$ cat src/rtl/svk_ahb_pkg.sv
// Shared AHB (AMBA 2) definitions for the svk_ahb arbiter slice.
// Contents:
//   htrans_e     - HTRANS encodings
//   hburst_e     - HBURST encodings
//   arb_state_e  - arbiter FSM states
//   burst_beats  - beats in a fixed-length burst (1/4/8/16), 0 for INCR (undefined length)

`ifndef SVK_AHB_MAX_NUM_MASTER
`define SVK_AHB_MAX_NUM_MASTER 16
`endif

package svk_ahb_pkg;

  typedef enum logic [1:0] {
    TransIdle   = 2'b00,
    TransBusy   = 2'b01,
    TransNonseq = 2'b10,
    TransSeq    = 2'b11
  } htrans_e;

  typedef enum logic [2:0] {
    BurstSingle = 3'b000,
    BurstIncr   = 3'b001,
    BurstWrap4  = 3'b010,
    BurstIncr4  = 3'b011,
    BurstWrap8  = 3'b100,
    BurstIncr8  = 3'b101,
    BurstWrap16 = 3'b110,
    BurstIncr16 = 3'b111
  } hburst_e;

  typedef enum logic [1:0] {
    StIdle,    // nobody requested, default master holds the grant
    StOwned,   // a requester holds the grant, re-arbitration allowed
    StBurst,   // inside a fixed-length burst
    StLocked   // locked sequence, including the one tail edge after hlock drops
  } arb_state_e;

  function automatic logic [4:0] burst_beats(input hburst_e hburst);
    logic [4:0] beats;
    unique case (hburst)
      BurstSingle:             beats = 5'd1;
      BurstIncr:               beats = 5'd0;
      BurstWrap4, BurstIncr4:  beats = 5'd4;
      BurstWrap8, BurstIncr8:  beats = 5'd8;
      BurstWrap16, BurstIncr16: beats = 5'd16;
      default:                 beats = 5'd0;
    endcase
    return beats;
  endfunction

endpackage

$ cat src/rtl/svk_ahb_rr_picker.sv
// Combinational one-hot priority picker with a rotating start index.
// The first set request found searching upward from `start` (wrapping at NUM_MASTER) wins.
// Ports:
//   req   - per-master request vector
//   start - index searched first; must be < NUM_MASTER
//   gnt   - one-hot winner (all zero when no request)
//   idx   - winner index (0 when no request)
//   valid - at least one request present

module svk_ahb_rr_picker
  import svk_ahb_pkg::*;
#(
  parameter int unsigned NUM_MASTER = 4,
  parameter int unsigned MW         = (NUM_MASTER > 1) ? $clog2(NUM_MASTER) : 1
) (
  input  logic [NUM_MASTER-1:0] req,
  input  logic [MW-1:0]         start,
  output logic [NUM_MASTER-1:0] gnt,
  output logic [MW-1:0]         idx,
  output logic                  valid
);

  always_comb begin
    int unsigned cand;
    logic [MW-1:0] cand_idx;
    gnt      = '0;
    idx      = '0;
    valid    = 1'b0;
    cand     = 0;
    cand_idx = '0;
    for (int unsigned i = 0; i < NUM_MASTER; i++) begin
      cand = 32'(start) + i;
      if (cand >= NUM_MASTER) begin
        cand = cand - NUM_MASTER;
      end
      cand_idx = MW'(cand);
      if (!valid && req[cand_idx]) begin
        valid         = 1'b1;
        gnt[cand_idx] = 1'b1;
        idx           = cand_idx;
      end
    end
  end

endmodule

$ cat src/rtl/svk_ahb_arbiter.sv
// AHB (AMBA 2) multi-master bus arbiter, fixed priority (MODE 0) or round-robin (MODE 1).
// Never re-arbitrates inside a fixed-length burst or a locked sequence.
// Supports NUM_MASTER in 1..SVK_AHB_MAX_NUM_MASTER.
// Ports:
//   hclk      - bus clock, rising edge
//   hreset    - synchronous active-high reset
//   hbusreq   - per-master bus request
//   hlock     - per-master lock request
//   htrans    - HTRANS of the current address-phase owner
//   hburst    - HBURST of the current address-phase owner
//   hready    - bus HREADY; an edge with hready=1 accepts a beat
//   hgrant    - registered one-hot grant
//   hmaster   - registered address-phase owner index
//   hmastlock - registered lock flag of the current address phase

module svk_ahb_arbiter
  import svk_ahb_pkg::*;
#(
  parameter int unsigned NUM_MASTER     = 4,
  parameter int unsigned MODE           = 1,
  parameter int unsigned DEFAULT_MASTER = 0,
  parameter int unsigned MW             = (NUM_MASTER > 1) ? $clog2(NUM_MASTER) : 1
) (
  input  logic                  hclk,
  input  logic                  hreset,
  input  logic [NUM_MASTER-1:0] hbusreq,
  input  logic [NUM_MASTER-1:0] hlock,
  input  logic [1:0]            htrans,
  input  logic [2:0]            hburst,
  input  logic                  hready,
  output logic [NUM_MASTER-1:0] hgrant,
  output logic [MW-1:0]         hmaster,
  output logic                  hmastlock
);

  localparam logic [NUM_MASTER-1:0] DefaultGnt = NUM_MASTER'(1) << DEFAULT_MASTER;
  localparam logic [MW-1:0]         DefaultIdx = MW'(DEFAULT_MASTER);

  arb_state_e            state_q, state_d;
  logic [3:0]            beats_left_q, beats_left_d;
  logic [NUM_MASTER-1:0] gnt_q;
  logic [MW-1:0]         gnt_idx_q;
  logic [MW-1:0]         ptr_q;
  logic [MW-1:0]         hmaster_q;
  logic                  hmastlock_q;

  logic [4:0]            burst_len;
  logic                  lock_cur;
  logic                  arb_en;
  logic [MW-1:0]         pick_start;
  logic [NUM_MASTER-1:0] pick_gnt;
  logic [MW-1:0]         pick_idx;
  logic                  pick_valid;

  assign burst_len = burst_beats(hburst_e'(hburst));
  assign lock_cur  = hlock[gnt_idx_q];

  // Beats still to come after this edge; only accepted beats move it.
  always_comb begin
    beats_left_d = beats_left_q;
    if (hready) begin
      unique case (htrans_e'(htrans))
        TransNonseq: beats_left_d = (burst_len == 5'd0) ? 4'd0 : 4'(burst_len - 5'd1);
        TransSeq:    beats_left_d = (beats_left_q != 4'd0) ? beats_left_q - 4'd1 : 4'd0;
        TransBusy:   beats_left_d = beats_left_q;
        TransIdle:   beats_left_d = 4'd0;
        default:     beats_left_d = 4'd0;
      endcase
    end
  end

  // Fixed priority always searches from 0; round-robin starts one past the last winner.
  always_comb begin
    if (MODE == 0) begin
      pick_start = '0;
    end else begin
      pick_start = (ptr_q == MW'(NUM_MASTER - 1)) ? '0 : ptr_q + 1'b1;
    end
  end

  svk_ahb_rr_picker #(
    .NUM_MASTER (NUM_MASTER),
    .MW         (MW)
  ) u_picker (
    .req   (hbusreq),
    .start (pick_start),
    .gnt   (pick_gnt),
    .idx   (pick_idx),
    .valid (pick_valid)
  );

  // FSM: state register
  always_ff @(posedge hclk) begin
    if (hreset) begin
      state_q <= StIdle;
    end else begin
      state_q <= state_d;
    end
  end

  // FSM: next state. StLocked survives until the first edge that would otherwise be free,
  // so the final locked transfer still completes under the lock.
  always_comb begin
    state_d = state_q;
    if (hready) begin
      if (lock_cur || (state_q == StLocked && beats_left_d > 4'd1)) begin
        state_d = StLocked;
      end else if (beats_left_d > 4'd1) begin
        state_d = StBurst;
      end else if (arb_en && !pick_valid) begin
        state_d = StIdle;
      end else begin
        state_d = StOwned;
      end
    end
  end

  // FSM: outputs
  always_comb begin
    arb_en = hready && (beats_left_d <= 4'd1) && !lock_cur && (state_q != StLocked);
  end

  always_ff @(posedge hclk) begin
    if (hreset) begin
      beats_left_q <= 4'd0;
      gnt_q        <= DefaultGnt;
      gnt_idx_q    <= DefaultIdx;
      ptr_q        <= DefaultIdx;
      hmaster_q    <= DefaultIdx;
      hmastlock_q  <= 1'b0;
    end else begin
      beats_left_q <= beats_left_d;
      if (arb_en) begin
        if (pick_valid) begin
          gnt_q     <= pick_gnt;
          gnt_idx_q <= pick_idx;
          ptr_q     <= pick_idx;
        end else begin
          gnt_q     <= DefaultGnt;
          gnt_idx_q <= DefaultIdx;
        end
      end
      // The address phase that starts now belongs to whoever held the grant before this edge.
      if (hready) begin
        hmaster_q   <= gnt_idx_q;
        hmastlock_q <= lock_cur;
      end
    end
  end

  assign hgrant    = gnt_q;
  assign hmaster   = hmaster_q;
  assign hmastlock = hmastlock_q;

endmodule

$ cat config.mk
export PLATFORM = ihp-sg13g2
export DESIGN_NAME = svk_ahb_arbiter
export DESIGN_NICKNAME = d
export VERILOG_FILES = /design/src/rtl/svk_ahb_pkg.sv /design/src/rtl/svk_ahb_rr_picker.sv /design/src/rtl/svk_ahb_arbiter.sv
export SDC_FILE = /design/constraint.sdc
export NUM_CORES = 1
export LEC_CHECK = 0
export BUFFER_PORTS_ARGS = -buffer_cell sg13g2_buf_2
export CORE_MARGIN = 24
export CORE_UTILIZATION = 35
export CTS_CLUSTER_SIZE = 7
export DETAILED_ROUTE_END_ITERATION = 8
export GPL_TIMING_DRIVEN = 0
export HOLD_SLACK_MARGIN = 0.02
export PLACE_DENSITY = 0.57
export SLEW_MARGIN = 20
export SYNTH_ARGS = -nofsm -noshare
export SYNTH_HDL_FRONTEND = slang
export SYNTH_HIERARCHICAL = 1
export SYNTH_SLANG_ARGS = --single-unit
$ cat constraint.sdc
create_clock -name hclk -period 1.4 [get_ports hclk]
set_input_delay 0.07 -clock hclk [delete_from_list [all_inputs] [get_ports hclk]]
set_output_delay 0.07 -clock hclk [all_outputs]
set_load 0.02 [all_outputs]
$ cat ihp-sg13g2_excerpts/config.mk
# Excerpt of ihp-sg13g2/config.mk
# The design's config.mk overrides what is set with ?=.
export DONT_USE_CELLS += \
sg13g2_lgcp_1 \
sg13g2_sighold \
sg13g2_slgcp_1 \
sg13g2_dfrbp_2
export MIN_ROUTING_LAYER    ?= Metal2
export MAX_ROUTING_LAYER    ?= Metal5
$ cat ihp-sg13g2_excerpts/tech.lef
# Excerpt of ihp-sg13g2/lef/sg13g2_tech.lef
LAYER Metal2
  TYPE ROUTING ;
  DIRECTION VERTICAL ;
  PITCH 0.48 ;
  WIDTH 0.20 ;
END Metal2
LAYER Metal3
  TYPE ROUTING ;
  DIRECTION HORIZONTAL ;
  PITCH 0.42 ;
  WIDTH 0.20 ;
END Metal3
LAYER Metal4
  TYPE ROUTING ;
  DIRECTION VERTICAL ;
  PITCH 0.48 ;
  WIDTH 0.20 ;
END Metal4
LAYER Metal5
  TYPE ROUTING ;
  DIRECTION HORIZONTAL ;
  PITCH 0.42 ;
  WIDTH 0.20 ;
END Metal5
# Excerpt of ihp-sg13g2/lef/sg13g2_stdcell.lef
SITE CoreSite
  CLASS CORE ;
  SIZE 0.48 BY 3.78 ;
END CoreSite
$ cat ihp-sg13g2_excerpts/setRC.tcl
# Excerpt of ihp-sg13g2/setRC.tcl
# kohm/um and pF/um, for estimates until the routed wires are extracted.
set_layer_rc -layer Metal2 -resistance 2.53519E-03 -capacitance 1.69121E-04
set_layer_rc -layer Metal3 -resistance 1.54329E-03 -capacitance 1.82832E-04
set_layer_rc -layer Metal4 -resistance 6.31424E-04 -capacitance 1.66454E-04
set_layer_rc -layer Metal5 -resistance 6.84051E-04 -capacitance 8.57431E-05
set_wire_rc -signal -resistance 2.07259E-03 -capacitance 1.73072E-04
set_wire_rc -clock -resistance 2.48603E-03 -capacitance 1.44812E-04
$ cat ihp-sg13g2_excerpts/cells.lib
/* Excerpt of the cell library that the flow read, with its values unchanged. Cells: for some kinds
   of gate, the type with the most instances after synthesis of run 1. Some cells of the worst setup
   path after layout of run 1 are included. Some of that path's arcs have their delay table, in
   full. Everything else is left out. */
/* ihp-sg13g2/lib/sg13g2_stdcell_typ_1p20V_25C.lib */
library (sg13g2_stdcell_typ_1p20V_25C) {
  delay_model : table_lookup;
  capacitive_load_unit (1,pf);
  leakage_power_unit : "1pW";
  time_unit : "1ns";
  voltage_unit : "1V";
  input_threshold_pct_fall : 50;
  input_threshold_pct_rise : 50;
  nom_temperature : 25;
  nom_voltage : 1.2;
  output_threshold_pct_fall : 50;
  output_threshold_pct_rise : 50;
  slew_lower_threshold_pct_fall : 20;
  slew_lower_threshold_pct_rise : 20;
  slew_upper_threshold_pct_fall : 80;
  slew_upper_threshold_pct_rise : 80;
  operating_conditions (sg13g2_stdcell_typ_1p20V_25C) {
    process : 1;
    temperature : 25;
    voltage : 1.2;
  }
  lu_table_template (TIMING_DELAY_7x7ds1) {
    variable_1 : input_net_transition;
    variable_2 : total_output_net_capacitance;
  }
  cell (sg13g2_a21oi_1) {
    area : 9.072;
    cell_leakage_power : 114.477;
    pin (Y) {
      direction : "output";
      function : "!((A1*A2)+B1)";
      max_capacitance : 0.3;
    }
    pin (A1) {
      direction : "input";
      capacitance : 0.00301392;
      rise_capacitance : 0.00298592;
      fall_capacitance : 0.00304192;
    }
    pin (A2) {
      direction : "input";
      capacitance : 0.00304949;
      rise_capacitance : 0.00309582;
      fall_capacitance : 0.00300316;
    }
    pin (B1) {
      direction : "input";
      capacitance : 0.00287829;
      rise_capacitance : 0.0029488;
      fall_capacitance : 0.00280779;
    }
  }
  cell (sg13g2_dfrbpq_1) {
    area : 48.9888;
    cell_leakage_power : 510.516;
    pin (Q) {
      direction : "output";
      function : "IQ";
      max_capacitance : 0.3;
      timing () {
        related_pin : "CLK";
        timing_sense : non_unate;
        timing_type : rising_edge;
        cell_rise (TIMING_DELAY_7x7ds1) {
          index_1 ("0.0186, 0.0966, 0.174, 0.3294, 0.6408, 1.263, 2.5074");
          index_2 ("0.001, 0.0234, 0.039, 0.0648, 0.108, 0.18, 0.3");
          values ( \
            "0.156312, 0.221556, 0.264872, 0.336742, 0.456284, 0.655461, 0.98727", \
            "0.193883, 0.259702, 0.303134, 0.374646, 0.494267, 0.693571, 1.02603", \
            "0.219552, 0.28525, 0.328671, 0.400172, 0.519756, 0.718981, 1.05283", \
            "0.258003, 0.323679, 0.367198, 0.438686, 0.558207, 0.75734, 1.0894", \
            "0.313349, 0.378983, 0.422406, 0.494019, 0.613563, 0.812697, 1.14462", \
            "0.389671, 0.455303, 0.498808, 0.570266, 0.689911, 0.889149, 1.22102", \
            "0.492522, 0.55849, 0.601935, 0.673454, 0.793027, 0.992345, 1.32417" \
          );
        }
      }
    }
    pin (CLK) {
      direction : "input";
      capacitance : 0.00276968;
      rise_capacitance : 0.00296935;
      fall_capacitance : 0.00253673;
    }
    pin (D) {
      direction : "input";
      capacitance : 0.00141962;
      rise_capacitance : 0.00140953;
      fall_capacitance : 0.00142972;
    }
    pin (RESET_B) {
      direction : "input";
      capacitance : 0.00508666;
      rise_capacitance : 0.00509659;
      fall_capacitance : 0.00507838;
    }
    ff (IQ,IQN) {
      clear : "RESET_B'";
      clocked_on : "CLK";
      next_state : "D";
    }
  }
  cell (sg13g2_mux2_1) {
    area : 18.144;
    pin (X) {
      direction : "output";
      function : "(!S*A0)+(S*A1)";
      max_capacitance : 0.3;
      timing () {
        related_pin : "A0";
        timing_sense : positive_unate;
        timing_type : combinational;
        cell_fall (TIMING_DELAY_7x7ds1) {
          index_1 ("0.0186, 0.0966, 0.174, 0.3294, 0.6408, 1.263, 2.5074");
          index_2 ("0.001, 0.0234, 0.039, 0.0648, 0.108, 0.18, 0.3");
          values ( \
            "0.0971854, 0.171616, 0.209093, 0.267538, 0.363944, 0.523848, 0.790087", \
            "0.128783, 0.204304, 0.241968, 0.300432, 0.396833, 0.557041, 0.823281", \
            "0.152721, 0.23051, 0.268471, 0.327405, 0.423886, 0.583899, 0.850116", \
            "0.188436, 0.271403, 0.310242, 0.369712, 0.466601, 0.626813, 0.893201", \
            "0.238917, 0.332161, 0.371955, 0.432103, 0.529344, 0.689808, 0.956511", \
            "0.307178, 0.415934, 0.45792, 0.520382, 0.617178, 0.778138, 1.04525", \
            "0.401057, 0.532151, 0.580746, 0.646987, 0.747363, 0.908586, 1.17439" \
          );
        }
      }
    }
    pin (A0) {
      direction : "input";
      capacitance : 0.00278055;
      rise_capacitance : 0.00282301;
      fall_capacitance : 0.00273808;
    }
    pin (A1) {
      direction : "input";
      capacitance : 0.00288461;
      rise_capacitance : 0.0029269;
      fall_capacitance : 0.00284232;
    }
    pin (S) {
      direction : "input";
      capacitance : 0.00505031;
      rise_capacitance : 0.00509659;
      fall_capacitance : 0.00500403;
    }
  }
  cell (sg13g2_nor2_1) {
    area : 7.2576;
    pin (Y) {
      direction : "output";
      function : "!(A+B)";
      max_capacitance : 0.3;
      timing () {
        related_pin : "A";
        timing_sense : negative_unate;
        timing_type : combinational;
        cell_fall (TIMING_DELAY_7x7ds1) {
          index_1 ("0.0186, 0.0966, 0.174, 0.3294, 0.6408, 1.263, 2.5074");
          index_2 ("0.001, 0.0234, 0.039, 0.0648, 0.108, 0.18, 0.3");
          values ( \
            "0.025147, 0.0766595, 0.111257, 0.168277, 0.263659, 0.422567, 0.687349", \
            "0.0514367, 0.123247, 0.160424, 0.218452, 0.313842, 0.472716, 0.7375", \
            "0.0665129, 0.158645, 0.202051, 0.265063, 0.362905, 0.521918, 0.786488", \
            "0.0866908, 0.21205, 0.267323, 0.343777, 0.45335, 0.618683, 0.883989", \
            "0.113926, 0.290583, 0.365769, 0.466, 0.602317, 0.793894, 1.07699", \
            "0.148626, 0.400171, 0.507214, 0.64446, 0.829718, 1.07396, 1.41199", \
            "0.191444, 0.541828, 0.697173, 0.897456, 1.15292, 1.49153, 1.93182" \
          );
        }
      }
    }
    pin (A) {
      direction : "input";
      capacitance : 0.00304068;
      rise_capacitance : 0.00301218;
      fall_capacitance : 0.00306918;
    }
    pin (B) {
      direction : "input";
      capacitance : 0.00291906;
      rise_capacitance : 0.00299277;
      fall_capacitance : 0.00284534;
    }
  }
  cell (sg13g2_nor2b_1) {
    area : 9.072;
    cell_leakage_power : 130.258;
    pin (Y) {
      direction : "output";
      function : "!(A+!B_N)";
      max_capacitance : 0.3;
    }
    pin (A) {
      direction : "input";
      capacitance : 0.00292348;
      rise_capacitance : 0.00299738;
      fall_capacitance : 0.00284958;
    }
    pin (B_N) {
      direction : "input";
      capacitance : 0.00226593;
      rise_capacitance : 0.00229613;
      fall_capacitance : 0.00223574;
    }
  }
}
# Use of the excerpt's cells after synthesis of run 1
[synth_cell_usage]
columns = ["cell", "count", "total_area_um2"]
rows = [
  ["dfrbpq_1", 17, 832.8],
  ["nor2b_1", 17, 154.2],
  ["nor2_1", 12, 87.1],
  ["a21oi_1", 11, 99.8],
  ["mux2_1", 8, 145.2],
  ["other types (25)", 72, 722.1],
  ["total", 137, 2041.2],
]

# Worst setup path after layout of run 1, arc by arc
# Extracted parasitics: loads include the wires, and delays are computed at the effective capacitance, not at the whole load.
[layout_path_start]
kind = "reg2reg"
launch_clock_arrival_ns = 0.1846
[layout_path_arcs]
columns = ["cell", "arc", "edge_in_out", "input_wire_delay_ns", "input_slew_ns", "load_cap_pF", "cell_delay_ns"]
rows = [
  ["dfrbpq_1", "CLK to Q", "rise to rise", 0.0000, 0.0378, 0.0096, 0.1906],
  ["xor2_1", "A to X", "rise to rise", 0.0000, 0.0485, 0.0217, 0.2093],
  ["buf_8", "A to X", "rise to rise", 0.0004, 0.2014, 0.0143, 0.1300],
  ["buf_1", "A to X", "rise to rise", 0.0001, 0.0296, 0.0324, 0.1451],
  ["nor2_1", "A to Y", "rise to fall", 0.0001, 0.1374, 0.0035, 0.0686],
  ["a221oi_1", "B2 to Y", "fall to rise", 0.0000, 0.0434, 0.0040, 0.1435],
  ["nor2b_1", "A to Y", "rise to fall", 0.0000, 0.1189, 0.0057, 0.0639],
  ["and2_1", "A to X", "fall to fall", 0.0001, 0.0421, 0.0047, 0.0757],
  ["mux2_1", "A0 to X", "fall to fall", 0.0000, 0.0272, 0.0030, 0.1072],
]
[layout_capture]
t_arrival_ns = 1.3192
required_time_ns = 1.4704
slack_ns = 0.1512

==> results of run 1 <==
[cell type report]
type	count	area share (%)
timing repair buffer	24	8.57
tie	17	5.02
buffer	5	2.51
multi-input combinational	104	44.2
inverter	10	2.22
clock inverter	3	0.665
sequential	17	33.9
clock buffer	5	2.95
[worst max-delay path by stage]
stage,startpoint,end,slack [ns],cells past startpoint
2_1_floorplan,gnt_idx_q[0],gnt_idx_q[1],0.33,6
3_3_place_gp,beats_left_q[1],ptr_q[0],0.20,5
3_5_place_dp,ptr_q[0],hgrant[2],0.16,8
4_1_cts,ptr_q[0],hgrant[2],0.15,8
5_1_grt,beats_left_q[1],ptr_q[1],0.04,5
6_report,ptr_q[0],hgrant[2],0.15,8
[metal layers]
metal	up-vias	track usage, %	share of wire [%]
Metal5	-	0	0
Metal4	0	0	1.9
Metal3	19	5.86	47
Metal2	445	8.58	51
Metal1	569	-	-
[cells in the final DEF, fill, tap and decap left out, types with 5 or more instances in the layout]
master,synthesis,final
tiehi,1,17
dfrbpq_1,17,17
nand2b_1,8,8
nand2_1,5,5
buf_2,1,21
nor2b_1,17,17
inv_1,10,13
nor3_1,5,5
nor2_1,12,12
a221oi_1,5,5
a21oi_1,11,11
o21ai_1,9,9
buf_1,2,6
and2_1,7,7
mux2_1,8,8
buf_4,1,6
[state kept, by name, summed over array words and instances, names as in the netlist]
signal        count
hmaster           2
ptr_q             2
hmastlock         1
gnt_idx_q         2
beats_left_q      4
hgrant            4
state_q           2
[worst reg2reg max path, stage by stage (launching register included)]
cell	delay, ns
dfrbpq_1	0.19
xor2_1	0.21
buf_8	0.13
buf_1	0.15
nor2_1	0.07
a221oi_1	0.14
nor2b_1	0.06
and2_1	0.08
mux2_1	0.11
[cell families after synthesis]
group | count (synthesis)
buffers and inverters | 15
flip-flops | 17
AND/OR/NAND/NOR | 67
multiplexers | 9
XOR/XNOR | 1
AO/OA/AOI/OAI | 27
other | 1
[power by group]
group | internal, uW | switching, uW | total [uW]
combinational | 94.3 | 91.8 | 186
clock | 137 | 117 | 254
sequential | 688 | 10.6 | 698
total | 920 | 219 | 1140
[through the flow]
step	setup WS, ns	cells	area (sq um)	util [%]	power (uW)
2_1_floorplan	0.328	153	2160	-	837
3_3_place_gp	0.203	173	2340	42.7	884
6_report	0.151	185	2460	44.8	1140
3_5_place_dp	0.165	177	2370	43.2	892
5_1_grt	0.0387	185	2460	44.8	1200
4_1_cts	0.150	185	2460	44.8	1150
==> flow_metrics.env, run 1 <==
export IMPL_status="finished clean"
export IMPL_r2r_end="hgrant[2]"
export IMPL_numCtsBuffers=5
export IMPL_cp_required_ns=1.47
export IMPL_cp_data_arrival_time_ns=1.32
export IMPL_path_delay_family="buffers and inverters"
export IMPL_cts_resized_gates=0
export IMPL_clkLatencyLatePin_ns=0.19
export IMPL_worstHoldPathCells=3
export IMPL_metal4_length_microns=70
export IMPL_finClkSkew_ns=0.00200
export IMPL_yosys_cell_types_count=30
export IMPL_synth_top_cell_by_area="dfrbpq_1"
export IMPL_cts_setup_buffers=0
export IMPL_critPathBufInv=2
export IMPL_clock_fmax_mhz=801
export IMPL_multi_input_area_sq_um=1090
export IMPL_dp_hpwl_mm=3.07
export IMPL_grt_max_degree=9
export IMPL_critical_path_max_stage_delay_ns=0.21
export IMPL_synth_comb_area_leader="simple AND/OR/NAND/NOR gates"
export IMPL_grt_usage_pct=3.53
export IMPL_cts_root_buf="buf_4"
export IMPL_worstMarginPinSlew_ns=0.241
export IMPL_grt_pass1_wl_mm=6.09
export IMPL_synth_simple_gate_area_share_pct=29.9
export IMPL_synthMuxAreaShare_pct=8.98
export IMPL_initial_utilization_pct=37.2
export IMPL_whs_endpoint="hgrant[3]"
export IMPL_core_area_sq_um=5480
export IMPL_vias=1033
export IMPL_htree_levels=2
export IMPL_syn_inst=137
export IMPL_clock_tree_buffer_depth=2
export IMPL_postRouteAntennaNets=0
export IMPL_ys_seq_area_share_pct=40.8
export IMPL_period_minus_slack_ns=1.25
export IMPL_antenna_found_initial=0
export IMPL_synth_top_cells_by_count="dfrbpq_1 (17), nor2b_1 (17), nor2_1 (12), a21oi_1 (11), inv_1 (10)"
export IMPL_startpoint_type="flip-flop"
export IMPL_drc=0
export IMPL_clock_sinks=17
export IMPL_wl_metal2_mm=1.90
export IMPL_layout_nets=200
export IMPL_drt_iter0_drc=14
export IMPL_cp_cell_sequence="xor2_1 > buf_8 > buf_1 > nor2_1 > a221oi_1 > nor2b_1 > and2_1 > mux2_1"
export IMPL_rsz0062_at_grt="no"
export IMPL_first_global_vias=1033
export IMPL_avgSynthCellArea_sq_um=14.9
export IMPL_area_growth_pct=20.4
export IMPL_fp_dieW_microns=124
export IMPL_r2r_cells=8
export IMPL_antenna_cells=0
export IMPL_synth_xor_area_share_pct=0.711
export IMPL_io_buffers=20
export IMPL_tap_cells=0
export IMPL_hold_viol=0
export IMPL_gp_congestion=0.508
export IMPL_leakage_uw=0.199
export IMPL_tns_ns=0
export IMPL_synth_compound_area_share_pct=13.6
export IMPL_slew_violations=0
export IMPL_grt_overflow_total=0
export IMPL_drv_cap=0
export IMPL_hold_worst_slack_ns=0.129
export IMPL_clk_pin_slew_worst_paths_ns=0.04
export IMPL_ys_top_cells_by_area="dfrbpq_1 (41%), nor2b_1 (7.6%), mux2_1 (7.1%), a21oi_1 (4.9%), nor2_1 (4.3%)"
export IMPL_die_area_sq_um=15500
export IMPL_cts_tree="done"
export IMPL_rows=19
export IMPL_synth_ff_type="dfrbpq_1"
export IMPL_dr_wl_metal3_mm=1.74
export IMPL_drv_fanout=0
export IMPL_ir_drop_uv=2560
export IMPL_rr_startpoint="ptr_q[0]"
export IMPL_cp_slowest_cell="xor2_1"
export IMPL_slew_headroom_pct=90.4
export IMPL_power_density_nw_per_um2=464
export IMPL_first_pass_iters=4
export IMPL_wl_per_cell_microns=20.1
export IMPL_cp_max_fo=8
export IMPL_nFillCells=345
export IMPL_drive_gt1_share_pct=16.8
export IMPL_fp_dieH_microns=124
export IMPL_reg2reg_slack_ns=0.15
export IMPL_io_pins=23
export IMPL_routed_via_density=5.58
export IMPL_netlist_area_sq_um=2040
export IMPL_synth_top_cell_area_share_pct=40.8
export IMPL_setup_viol=0
export IMPL_crit_path_end_kind="flip-flop"
export IMPL_worstHoldStart="hreset"
export IMPL_ys_ff_latch=17
export IMPL_hold_path_class="in2reg"
export IMPL_wl_mm=3.71
export IMPL_timing_final_crit_share_pct=89.2
export IMPL_ff_latch_area_sq_um=833
export IMPL_holdBufCountCts=0
export IMPL_worstSetupPathType="reg2reg"
export IMPL_ys_warn_count=4
(Power assumes the default switching activity.)
==> inputs of run 2 (changes only) <==
RECOVER_POWER = 100   (was not set)
==> run 2 against run 1 <==
Effect of this change:
- final cell count stayed put
- routed wire length is 0.22% lower
- register-to-register slack hardly changed
- non-clock buffer count stayed put
- setup slack better by 0.0043 ns
- sequential power hardly changed
- maximum frequency is 0.34% higher
- utilization is 0.23 points lower
- flip-flop and latch count stayed put
- combinational power hardly changed
- count of clock-buffer cells in the layout stayed put
- die area stayed put
- largest power group unchanged
==> flow_metrics.env, run 2 (synthesis results as in run 1) <==
export IMPL_reg2reg_slack_ns=0.16
export IMPL_clock_sinks=17
export IMPL_drt_iter0_drc=13
export IMPL_rsz0062_at_grt="no"
export IMPL_vias=1033
export IMPL_first_pass_iters=4
export IMPL_grt_usage_pct=3.53
export IMPL_dr_wl_metal3_mm=1.74
export IMPL_first_global_vias=1033
export IMPL_p_sw_share_pct=19.3
export IMPL_worstMarginPinSlew_ns=0.241
export IMPL_clock_fmax_mhz=803
export IMPL_metal4_length_microns=76
export IMPL_tns_ns=0
export IMPL_slew_headroom_pct=90.4
export IMPL_multi_input_area_sq_um=1090
export IMPL_numCtsBuffers=5
export IMPL_clkLatencyLatePin_ns=0.19
export IMPL_cp_required_ns=1.47
export IMPL_initial_utilization_pct=37.2
export IMPL_power_density_nw_per_um2=465
export IMPL_io_pins=23
export IMPL_grt_pass1_wl_mm=6.09
export IMPL_die_area_sq_um=15500
export IMPL_layout_nets=200
export IMPL_htree_levels=2
export IMPL_p_int_uw=918
export IMPL_grt_overflow_total=0
export IMPL_io_buffers=20
export IMPL_hold_viol=0
export IMPL_drv_fanout=0
export IMPL_combPwrFrac_pct=16.2
export IMPL_layout_common_cells="nor2b_1 (17), dfrbpq_1 (17), tiehi (17)"
export IMPL_period_minus_slack_ns=1.24
export IMPL_clock_tree_buffer_depth=2
export IMPL_r2r_end="hgrant[2]"
export IMPL_timing_final_crit_share_pct=88.9
export IMPL_cts_tree="done"
export IMPL_wl_metal2_mm=1.89
export IMPL_ir_drop_uv=2560
export IMPL_drv_cap=0
export IMPL_holdBufCountCts=0
export IMPL_rows=19
export IMPL_crit_end="hgrant[2]"
export IMPL_wl_per_cell_microns=20.0
export IMPL_area_growth_pct=19.7
export IMPL_pwr_share_clk_pct=22.4
export IMPL_worstHoldPathCells=3
export IMPL_gp_congestion=0.508
export IMPL_wl_mm=3.70
export IMPL_drc=0
export IMPL_routed_via_density=5.58
export IMPL_slew_violations=0
export IMPL_r2r_cells=8
export IMPL_startpoint_type="flip-flop"
export IMPL_p_seq_share_pct=61.4
export IMPL_fp_dieW_microns=124
export IMPL_leakage_uw=0.200
export IMPL_finClkSkew_ns=0.00200
export IMPL_crit_path_end_kind="flip-flop"
export IMPL_cp_max_fo=8
export IMPL_fp_dieH_microns=124
export IMPL_ff_latch_area_sq_um=833
export IMPL_antenna_found_initial=0
export IMPL_dp_hpwl_mm=3.07
export IMPL_drive_gt1_share_pct=13.0
export IMPL_cts_setup_buffers=0
export IMPL_core_area_sq_um=5480
export IMPL_hold_worst_slack_ns=0.129
export IMPL_cts_resized_gates=0
export IMPL_total_power_uw=1140
export IMPL_critPathLaunch="ptr_q[0]"
export IMPL_antenna_cells=0
export IMPL_critical_path_max_stage_delay_ns=0.21
export IMPL_postRouteAntennaNets=0
export IMPL_clk_pin_slew_worst_paths_ns=0.04
export IMPL_cp_data_arrival_time_ns=1.32
export IMPL_setup_viol=0
export IMPL_rr_startpoint="ptr_q[0]"
export IMPL_cp_cell_sequence="xor2_1 > buf_8 > buf_1 > nor2_1 > a221oi_1 > nor2b_1 > and2_1 > mux2_1"
export IMPL_status="finished clean"
export IMPL_cts_root_buf="buf_4"
export IMPL_worstSetupPathType="reg2reg"
export IMPL_hold_path_class="in2reg"
export IMPL_cp_slowest_cell="xor2_1"
export IMPL_p_sw_uw=219
export IMPL_tap_cells=0
export IMPL_grt_max_degree=9
export IMPL_nFillCells=348
-- run 2: cell count changes in the layout (fill, tap and decap cells not counted) --
cell	change
buf_2	-7
buf_1	+7
-- run 2: worst min path at each step --
stage / from / endpoint
after floorplan: htrans[0] / beats_left_q[0]
after global placement: hmaster[1] / hmaster[1]
after detailed placement: hmaster[0] / hmaster[0]
after CTS: hreset / hgrant[3]
after global routing: hreset / hgrant[3]
final: hreset / hgrant[3]
-- run 2: area by class of cell --
type / count / area share [%]
clock inverter: 3 / 0.668
multi-input combinational: 104 / 44.4
tie: 17 / 5.05
inverter: 10 / 2.23
timing repair buffer: 24 / 8.09
clock buffer: 5 / 2.97
sequential: 17 / 34.1
buffer: 5 / 2.52
-- run 2: routing by layer --
layer	GRT usage [%]	vias up	share of wire, %
Metal1	-	569	-
Metal5	0	-	0
Metal3	5.86	20	47
Metal2	8.58	444	51
Metal4	0	0	2.1
-- run 2: power by group through the flow --
stage | Combinational, uW | Sequential (uW) | Clock [uW]
after CTS | 186 | 699 | 266
after detailed placement | 185 | 706 | 0
final | 184 | 698 | 255
after global routing | 205 | 700 | 296
after global placement | 179 | 705 | 0
after floorplan | 127 | 709 | 0
-- run 2: stage by stage --
stage	utilization [%]	cell area (sq um)	instances	setup WS [ns]
6_report	44.6	2440	185	0.155
5_1_grt	44.6	2440	185	0.0387
4_1_cts	44.8	2460	185	0.150
3_5_place_dp	43.2	2370	177	0.165
3_3_place_gp	42.7	2340	173	0.203
2_1_floorplan	-	2160	153	0.328
-- run 2: critical path, delay by kind of cell (launching register included) --
family                 cells  cell delay, ns
buffers and inverters      2            0.27
AND/OR/NAND/NOR            3            0.21
XOR/XNOR                   1            0.21
flip-flops                 1            0.19
AO/OA/AOI/OAI              1            0.14
multiplexers               1            0.11
==> inputs of run 3 (changes only) <==
ABC_AREA = 1   (was not set)
PLACE_DENSITY = 0.56   (was 0.57)
RECOVER_POWER = not set   (was 100)
==> run 3 against run 2 <==
Effect of this change:
- final cell count rose by 39%
- register-to-register slack worse by 0.15 ns
- critical path depth rose by 3
- cell area increased by 22%
- first-iteration DRC count increased to 5.2 times the previous value
- total power grew 48%
- count of clock-buffer cells in the layout is the same
- critical path type unchanged
- combinational power increased to 3.7 times the previous value
- routed wire length rose by 19%
- utilization rose by 1.0 points
- die area is 10% higher
==> flow_metrics.env, run 3 <==
export IMPL_status="finished clean"
export IMPL_grt_pass1_wl_mm=7.26
export IMPL_drv_fanout=0
export IMPL_reg2reg_slack_ns=0.01
export IMPL_drc=0
export IMPL_htree_levels=2
export IMPL_nFillCells=432
export IMPL_dr_wl_metal3_mm=1.76
export IMPL_drv_cap=0
export IMPL_synth_top_cells_by_count="nand2_1 (57), a21oi_1 (18), dfrbpq_1 (17), nand3_1 (16), nor2_1 (16)"
export IMPL_power_density_nw_per_um2=565
export IMPL_avgSynthCellArea_sq_um=12.0
export IMPL_fp_dieW_microns=131
export IMPL_worstMarginPinSlew_ns=0.197
export IMPL_vias=1299
export IMPL_cp_data_arrival_time_ns=1.45
export IMPL_clk_pin_slew_worst_paths_ns=0.04
export IMPL_dpl_instance_area_sq_um=2710
export IMPL_rr_startpoint="ptr_q[0]"
export IMPL_drt_iter0_drc=67
export IMPL_routed_via_density=5.03
export IMPL_first_global_vias=1360
export IMPL_dp_hpwl_mm=3.46
export IMPL_io_pins=23
export IMPL_startpoint_type="flip-flop"
export IMPL_core_area_sq_um=6520
export IMPL_antenna_found_initial=0
export IMPL_clock_sinks=17
export IMPL_numCtsBuffers=5
export IMPL_ys_warn_count=4
export IMPL_wl_mm=4.40
export IMPL_synth_ff_type="dfrbpq_1"
export IMPL_synthMostInstantiatedCell="nand2_1"
export IMPL_final_common_cell="nand2_1"
export IMPL_antenna_cells=0
export IMPL_finClkSkew_ns=0.00134
export IMPL_ys_ff_latch=17
export IMPL_synth_top_cell_by_area="dfrbpq_1"
export IMPL_timing_final_crit_share_pct=99.3
export IMPL_rsz0062_at_grt="yes"
export IMPL_clock_tree_buffer_depth=2
export IMPL_synth_top_cell_area_share_pct=34.9
export IMPL_wl_per_cell_microns=17.1
export IMPL_slew_violations=0
export IMPL_r2r_cells=11
export IMPL_grt_usage_pct=3.61
export IMPL_yosys_cell_types_count=26
export IMPL_grt_overflow_total=0
export IMPL_r2r_end="ptr_q[0]"
export IMPL_initial_utilization_pct=36.6
export IMPL_whs_endpoint="beats_left_q[3]"
export IMPL_layout_nets=273
export IMPL_setup_viol=0
export IMPL_netlist_area_sq_um=2380
export IMPL_wl_metal2_mm=2.55
export IMPL_hold_path_class="in2reg"
export IMPL_worstHoldStart="hburst[1]"
export IMPL_drive_gt1_share_pct=28.7
export IMPL_area_growth_pct=24.7
export IMPL_cp_max_fo=5
export IMPL_ys_top_cells_by_area="dfrbpq_1 (35%), nand2_1 (17%), a21oi_1 (6.8%), nand3_1 (6.1%), nand2_2 (5.5%)"
export IMPL_worstHoldPathCells=3
export IMPL_layout_common_cells="nand2_1 (55), buf_2 (24), tiehi (17)"
export IMPL_dp_slack_ns=-0.260
export IMPL_fin_ws_ns=0.00971
export IMPL_grt_max_degree=9
export IMPL_gp_congestion=0.481
export IMPL_finish_instance_area_sq_um=2970
export IMPL_io_buffers=21
export IMPL_syn_inst=198
export IMPL_postRouteAntennaNets=0
export IMPL_first_pass_iters=4
export IMPL_fp_dieH_microns=131
export IMPL_worstSetupPathType="reg2reg"
export IMPL_die_area_sq_um=17000
export IMPL_cts_tree="done"
export IMPL_tap_cells=0
export IMPL_crit_path_end_kind="flip-flop"
export IMPL_period_minus_slack_ns=1.39
export IMPL_clkLatencyLatePin_ns=0.19
export IMPL_slew_headroom_pct=92.1
export IMPL_cp_required_ns=1.46
export IMPL_clock_fmax_mhz=719
export IMPL_metal4_length_microns=87
export IMPL_rows=21
export IMPL_hold_viol=0
export IMPL_leakage_uw=0.229
export IMPL_cts_root_buf="buf_4"
export IMPL_ys_seq_area_share_pct=34.9
export IMPL_ir_drop_uv=5500
-- run 3: worst max-delay path, cell delays in order (launching register included) --
cell and delay (ns):
dfrbpq_2 0.21, xor2_1 0.16, xnor2_1 0.10, buf_2 0.11, o21ai_1 0.18, nand2_2 0.11
nand2_2 0.06, nand2_1 0.05, nand3_1 0.04, nand2_1 0.05, nand2b_2 0.13, a21oi_2 0.08
-- run 3: stage by stage --
stage	power (uW)	cells	util (%)	hold WS, ns	setup TNS [ns]
after CTS	1630	255	44.4	0.0965	0
final	1680	258	45.6	0.0965	0
after global routing	1790	258	45.6	0.101	-0.769
after floorplan	1200	214	-	0.123	0
after detailed placement	1330	238	41.6	0.202	-1.91
after global placement	1320	235	41.3	0.196	-1.96
-- run 3: worst max-delay path by stage --
stage | startpoint | to | slack (ns) | depth (start not counted)
6_report | ptr_q[0] | ptr_q[0] | 0.01 | 11
5_1_grt | ptr_q[0] | ptr_q[0] | -0.13 | 11
4_1_cts | ptr_q[0] | hgrant[1] | 0.01 | 13
3_5_place_dp | ptr_q[0] | hgrant[3] | -0.26 | 11
3_3_place_gp | ptr_q[0] | ptr_q[0] | -0.26 | 11
2_1_floorplan | ptr_q[0] | hgrant[3] | 0.02 | 11
-- run 3: logic make-up (layout without fill, tap and decap cells) --
kind of cell / after synthesis / in the layout / synth area share [%]
AO/OA/AOI/OAI: 30 / 30 / 11.6
AND/OR/NAND/NOR: 125 / 125 / 45.0
flip-flops: 17 / 17 / 34.9
XOR/XNOR: 2 / 2 / 1.22
other: 1 / 17 / 0.304
buffers and inverters: 23 / 67 / 6.93
-- run 3: layout make-up --
cell class              instances  area (sq um)  area share, %
flip-flops and latches         17           836           28.1
inverters                      20           132           4.46
tie cells                      17           123           4.15
clock buffers                   5          72.6           2.44
repair buffers                 36           336           11.3
plain buffers                   3          39.9           1.34
clock inverters                 3          16.3          0.549
multi-input cells             157          1420           47.6
-- run 3: report_power, final --
part           switching (uW)  total [uW]  internal [uW]
sequential               24.4         750            726
combinational             365         673            309
clock                     117         255            137
-- run 3: timing repair --
action | in CTS | in global routing
pin swaps | 5 | 13
setup buffers | 8 | 3
resized for setup | 5 | 12
setup endpoints to repair | 8 | 8
hold buffers | 1 | 0
endpoints found under the hold margin | 1 | 0
-- run 3: routing by layer --
layer	part of all wire, %	global-route usage (%)	up-vias
Metal5	0	0	-
Metal4	2.0	0	0
Metal3	40	5.39	13
Metal2	58	9.54	540
Metal1	-	-	746
